**config.mk**
```make
export PLATFORM = ihp-sg13g2
export DESIGN_NAME = calc_atan_sector_15
export DESIGN_NICKNAME = d
export VERILOG_FILES = /design/src/rtl/calc_atan_sector_15.sv
export SDC_FILE = /design/constraint.sdc
export NUM_CORES = 1
export LEC_CHECK = 0
export BUFFER_PORTS_ARGS = -buffer_cell sg13g2_buf_4
export CAP_MARGIN = 25
export CELL_PAD_IN_SITES_DETAIL_PLACEMENT = 2
export CELL_PAD_IN_SITES_GLOBAL_PLACEMENT = 2
export CORE_UTILIZATION = 36
export DETAILED_ROUTE_END_ITERATION = 10
export MAX_ROUTING_LAYER = Metal4
export PLACE_DENSITY_LB_ADDON = 0.1
export SYNTH_ARGS = -nofsm -noshare
export SYNTH_HDL_FRONTEND = slang
export SYNTH_SLANG_ARGS = --single-unit
```
**constraint.sdc**
```tcl
create_clock -name clock -period 3.6 [get_ports clock]
set_input_delay 0.36 -clock clock [delete_from_list [all_inputs] [get_ports clock]]
set_output_delay 0.36 -clock clock [all_outputs]
set_load 0.01 [all_outputs]
```
**src/rtl/calc_atan_sector_15.sv**
```systemverilog
// calc_atan_sector_15
//   Sequential quantised atan: converts a signed (x,y) offset into a polar
//   angle in 15-degree steps (0..23, CCW from +x). The request is folded into
//   quadrant 1, then |y| is compared against |x|*tan(boundary) one boundary
//   per cycle, with an early exit on the first boundary not reached.
//
// Ports
//   clock    in   system clock
//   reset_n  in   synchronous active-low reset
//   start    in   request pulse, sampled only in IDLE
//   x_in     in   signed x offset (W_IN bits)
//   y_in     in   signed y offset (W_IN bits)
//   busy     out  high during FOLD and CMP
//   done     out  one-cycle pulse, angle/zero valid
//   angle    out  result in 15-degree units, held until the next done
//   zero     out  x==0 && y==0 (angle forced to 0), held with angle
//
// State | meaning
// ------+-------------------------------------------------------------
// IDLE  | waiting for start; x_in/y_in captured on start
// FOLD  | absolute values and sign flags of the captured offset
// CMP   | one tan-boundary comparison per cycle, k = boundaries passed
// DONE  | done pulse; angle/zero already loaded on entry
module calc_atan_sector_15 #(
    parameter int W_IN = 9,
    parameter int FRAC = 11
) (
    input  logic                   clock,
    input  logic                   reset_n,
    input  logic                   start,
    input  logic signed [W_IN-1:0] x_in,
    input  logic signed [W_IN-1:0] y_in,
    output logic                   busy,
    output logic                   done,
    output logic [4:0]             angle,
    output logic                   zero
);

    // |x| <= 2^(W_IN-1) and K < 2^14, so W_IN+15 bits hold every product.
    localparam int PW = W_IN + 15;

    localparam logic [1:0] S_IDLE = 2'd0;
    localparam logic [1:0] S_FOLD = 2'd1;
    localparam logic [1:0] S_CMP  = 2'd2;
    localparam logic [1:0] S_DONE = 2'd3;

    logic [1:0]             state_q, state_d;
    logic signed [W_IN-1:0] x_q, x_d;
    logic signed [W_IN-1:0] y_q, y_d;
    logic [W_IN-1:0]        ax_q, ax_d;
    logic [W_IN-1:0]        ay_q, ay_d;
    logic                   sx_q, sx_d;
    logic                   sy_q, sy_d;
    logic [2:0]             i_q, i_d;
    logic [2:0]             k_q, k_d;
    logic [4:0]             angle_q, angle_d;
    logic                   zero_q, zero_d;

    logic [W_IN-1:0]        x_u, y_u;
    logic [W_IN-1:0]        abs_x, abs_y;
    logic [13:0]            k_const;
    logic [PW-1:0]          lhs, prod;
    logic                   hit;
    logic [2:0]             k_fin;
    logic [4:0]             kk;
    logic [4:0]             sector;

    // Unsigned W_IN-bit magnitude: the most negative input maps to 2^(W_IN-1)
    // exactly, since the result is read back as unsigned.
    assign x_u   = x_q;
    assign y_u   = y_q;
    assign abs_x = x_u[W_IN-1] ? (~x_u + W_IN'(1)) : x_u;
    assign abs_y = y_u[W_IN-1] ? (~y_u + W_IN'(1)) : y_u;

    // tan() of the odd 7.5-degree boundaries, Q.11
    always_comb begin
        k_const = 14'd15556;
        case (i_q)
            3'd0:    k_const = 14'd270;
            3'd1:    k_const = 14'd848;
            3'd2:    k_const = 14'd1571;
            3'd3:    k_const = 14'd2669;
            3'd4:    k_const = 14'd4944;
            default: k_const = 14'd15556;
        endcase
    end

    // Ties count as reaching the boundary, so the angle rounds up.
    assign lhs  = {{(PW-W_IN){1'b0}}, ay_q} << FRAC;
    assign prod = {{(PW-W_IN){1'b0}}, ax_q} * {{(PW-14){1'b0}}, k_const};
    assign hit  = (lhs >= prod);

    // Quadrant unfold of the final k (value k will hold after this CMP cycle).
    assign k_fin = hit ? (i_q + 3'd1) : k_q;
    assign kk    = {2'b00, k_fin};

    always_comb begin
        sector = kk;
        case ({sx_q, sy_q})
            2'b00:   sector = kk;
            2'b10:   sector = 5'd12 - kk;
            2'b11:   sector = 5'd12 + kk;
            default: sector = (kk == 5'd0) ? 5'd0 : (5'd24 - kk);
        endcase
    end

    always_comb begin
        state_d = state_q;
        x_d     = x_q;
        y_d     = y_q;
        ax_d    = ax_q;
        ay_d    = ay_q;
        sx_d    = sx_q;
        sy_d    = sy_q;
        i_d     = i_q;
        k_d     = k_q;
        angle_d = angle_q;
        zero_d  = zero_q;
        case (state_q)
            S_IDLE: begin
                if (start) begin
                    x_d     = x_in;
                    y_d     = y_in;
                    state_d = S_FOLD;
                end
            end
            S_FOLD: begin
                ax_d    = abs_x;
                ay_d    = abs_y;
                sx_d    = x_q[W_IN-1];
                sy_d    = y_q[W_IN-1];
                i_d     = 3'd0;
                k_d     = 3'd0;
                state_d = S_CMP;
            end
            S_CMP: begin
                if (hit) begin
                    k_d = i_q + 3'd1;
                end
                if (!hit || (i_q == 3'd5)) begin
                    // Results are loaded on entry to DONE so they are valid
                    // in the same cycle as the done pulse.
                    zero_d  = (ax_q == '0) && (ay_q == '0);
                    angle_d = ((ax_q == '0) && (ay_q == '0)) ? 5'd0 : sector;
                    state_d = S_DONE;
                end else begin
                    i_d = i_q + 3'd1;
                end
            end
            S_DONE: begin
                state_d = S_IDLE;
            end
            default: begin
                state_d = S_IDLE;
            end
        endcase
    end

    always_ff @(posedge clock) begin
        if (!reset_n) begin
            state_q <= S_IDLE;
            x_q     <= '0;
            y_q     <= '0;
            ax_q    <= '0;
            ay_q    <= '0;
            sx_q    <= 1'b0;
            sy_q    <= 1'b0;
            i_q     <= '0;
            k_q     <= '0;
            angle_q <= '0;
            zero_q  <= 1'b0;
        end else begin
            state_q <= state_d;
            x_q     <= x_d;
            y_q     <= y_d;
            ax_q    <= ax_d;
            ay_q    <= ay_d;
            sx_q    <= sx_d;
            sy_q    <= sy_d;
            i_q     <= i_d;
            k_q     <= k_d;
            angle_q <= angle_d;
            zero_q  <= zero_d;
        end
    end

    assign busy  = (state_q == S_FOLD) || (state_q == S_CMP);
    assign done  = (state_q == S_DONE);
    assign angle = angle_q;
    assign zero  = zero_q;

endmodule
```
==> qor.yml <==
pwr:
  vdd_drop_max_mv: 3.141
  leakage_nw: 1442
  power.density_mw_per_mm2: 95.61
  total_power_w: 0.002105
critical_path:
  crit_type: "reg2reg"
  cp_max_fo: 5
  cp-start-kind: "flop"
  cpPeakStageDelay_ps: 260
  required_ps: 3660
  endpoint_kind: "flop"
  arrival_ps: 4720
  cpMaxStageDelayCell: "nand4_1"
yosys:
  synthCells: 1406
  synth_area_leaders: "dfrbpq_1 (16%), o21ai_1 (8.6%), a21oi_1 (8.0%)"
  ys_seq_area_frac: 0.1571
  synth_area_sq_mm: 0.01622
  synth-main-ff-cell: "dfrbpq_1"
  ys_warn_count: 1
  synth_top_area_share: 0.1571
  yosys.cell_count.top_type: "o21ai_1"
  ys_types: 40
  synth-seq-cells: 52
  yosysTopAreaCell: "dfrbpq_1"
  avgSynthCellArea_sq_um: 11.54
  yosys-top-cells-count: "o21ai_1 (153), nor2_1 (149), a21oi_1 (143)"
routing:
  drc: 0
  first_pass_iters: 5
  metal2Wirelength_mm: 39.09
  route.metal4.wl_mm: 7.236
  dr_wl_metal3_mm: 28.11
  totalWireLength_mm: 74.44
  wl_per_cell_microns: 36.17
  drt-initial-drc-count: 1361
  num_vias: 13820
  ant_nets: 0
  via_per_inst: 6.713
clocking:
  cts_made_buffers: 9
  cts_buffer_depth: 2
  htree_num_levels: 3
  cts_sinks: 52
  root_buffer: "buf_8"
  clk_pin_slew_ps: 40
  cts_tree: "built"
  clock_latency_ps: 190
run:
  cap_viol_max_count: 0
global_routing:
  grt_pass1_vias: 13480
  antenna_found_initial: 0
  grt_pass1_wl_mm: 103.2
  grtUsageTotal: 0.2008
  grt_max_degree: 9
  grt-ovfl-total: 0
die:
  die_w_microns: 247.3
  ioPinCount: 29
  tapCellCount: 0
  die_h_microns: 247.3
  start_util: 0.3686
  core_region_area_sq_mm: 0.04401
  rows: 55
  dieArea_sq_mm: 0.06114
timing:
  worst_pin_slew_ps: 545.4
  fin_skew_ps: 14.81
  fmax_ghz: 0.2145
  fin_crit_sh: 1.295
  slew-limit-headroom: 0.7825
  finalSetupViolCount: 13
  rsz0062_at_grt: "yes"
  slew_viol_final: 0
  final-hold-violation-count: 0
  setup_ws_ps: -1062
  min_period_ps: 4662
  drv_fanout: 0
final_layout:
  drive_gt1_frac: 0.1482
  synthToLayoutAreaGrowth_pct: 35.73
  fillCellCount: 3165
  nNetsFinal: 2074
  num_antenna_cells: 0
  final_util: 0.5003
  fin_cells: 2058
placement:
  place_congestion: 0.6538
  io_buffers: 28
  place_hpwl_mm: 50.16
  place_inst: 1960
worst_hold_path:
  hold_path_class: "reg2reg"
status:
  run_status: "finished, violations left"
  violations: "setup timing"
## cell families (layout without fill, tap and decap cells)
| group | after synthesis | count (layout) | synth area share |
|---|---|---|---|
| xor gates and xnor gates | 125 | 125 | 0.1119 |
| DFF | 52 | 52 | 0.1571 |
| and+or+nand+nor | 632 | 632 | 0.3401 |
| buffers and inverters | 171 | 772 | 0.1210 |
| AOI/OAI and AO/OA | 409 | 409 | 0.2516 |
| other | 1 | 52 | 0.0004475 |
| muxes | 16 | 16 | 0.01790 |
## registers in the layout (all words and copies together) (netlist names), 2 cells and up
name     count
x_q          9
state_q      2
i_q          3
ax_q         9
k_q          3
ay_q         9
y_q          9
angle        5
## layout make-up
class	count	area (sq um)	area share
multi-input combinational	1182	11980	0.5441
clock buffer	12	234.1	0.01063
sequential	52	2562	0.1164
tie	52	377.4	0.01714
inverter	40	228.6	0.01038
timing repair buffer	716	6613	0.3004
clock inverter	4	21.77	0.0009890
## metrics by stage
stage | worst slack, ps | instance area (sq um) | setup TNS, ps | hold slack [ps]
3_5_place_dp | -841.8 | 20380 | -9943 | 304.4
6_report | -1062 | 22020 | -12350 | 315.8
5_1_grt | -1265 | 22020 | -15130 | 338.4
4_1_cts | -597.5 | 21650 | -6499 | 315.9
3_3_place_gp | -629.7 | 20380 | -7291 | 296.1
2_1_floorplan | 1.414 | 16590 | 0 | 293.4
## metal layers
metal,share of wire,vias up,global-route usage
Metal1,-,6119,-
Metal2,0.53,6866,0.3913
Metal3,0.38,831,0.1969
Metal4,0.097,0,0.01538
Metal5,0,-,-
## final timing paths
path | from | end | slack (ps) | depth (start not counted)
min | angle[1]$_SDFFE_PN0P_ | angle[1]$_SDFFE_PN0P_ | 320 | 2
max reg2reg | ax_q[7]$_SDFFE_PN0P_ | angle[2]$_SDFFE_PN0P_ | -1060 | 34
max | ax_q[7]$_SDFFE_PN0P_ | angle[2]$_SDFFE_PN0P_ | -1060 | 34
min reg2reg | angle[1]$_SDFFE_PN0P_ | angle[1]$_SDFFE_PN0P_ | 320 | 2
## worst max-delay path, delay by kind of cell, from the launching register on
family                    cells  cell delay (ps)
buffers and inverters        12             1450
AOI/OAI and AO/OA            13             1630
and+or+nand+nor               8             1060
DFF                           1              210
xor gates and xnor gates      1              160
## cells in the final DEF, fill, tap and decap left out, types with 36 or more instances in the layout
| cell type | n |
|---|---|
| buf_1 | 507 |
| o21ai_1 | 153 |
| nor2_1 | 143 |
| a21oi_1 | 128 |
| nand2_1 | 118 |
| buf_2 | 114 |
| xnor2_1 | 82 |
| nand2b_1 | 68 |
| buf_4 | 55 |
| a22oi_1 | 53 |
| nand3_1 | 52 |
| tiehi | 52 |
| buf_8 | 47 |
| nor2b_1 | 45 |
| dfrbpq_1 | 44 |
| xor2_1 | 43 |
| inv_1 | 40 |
| and2_1 | 36 |
## power by group
group	switching [W]	internal (W)
Sequential	0.0000237	0.000822
Clock	0.000174	0.000198
Combinational	0.000496	0.000390
Total	0.000694	0.00141
## repair_timing
item	CTS	global route
gates cloned	0	0
gates resized for setup	102	34
setup buffers	58	27
hold buffers	0	0
setup endpoints to repair	13	13
pin swaps	68	61
Power figures use the tool's default switching activity.
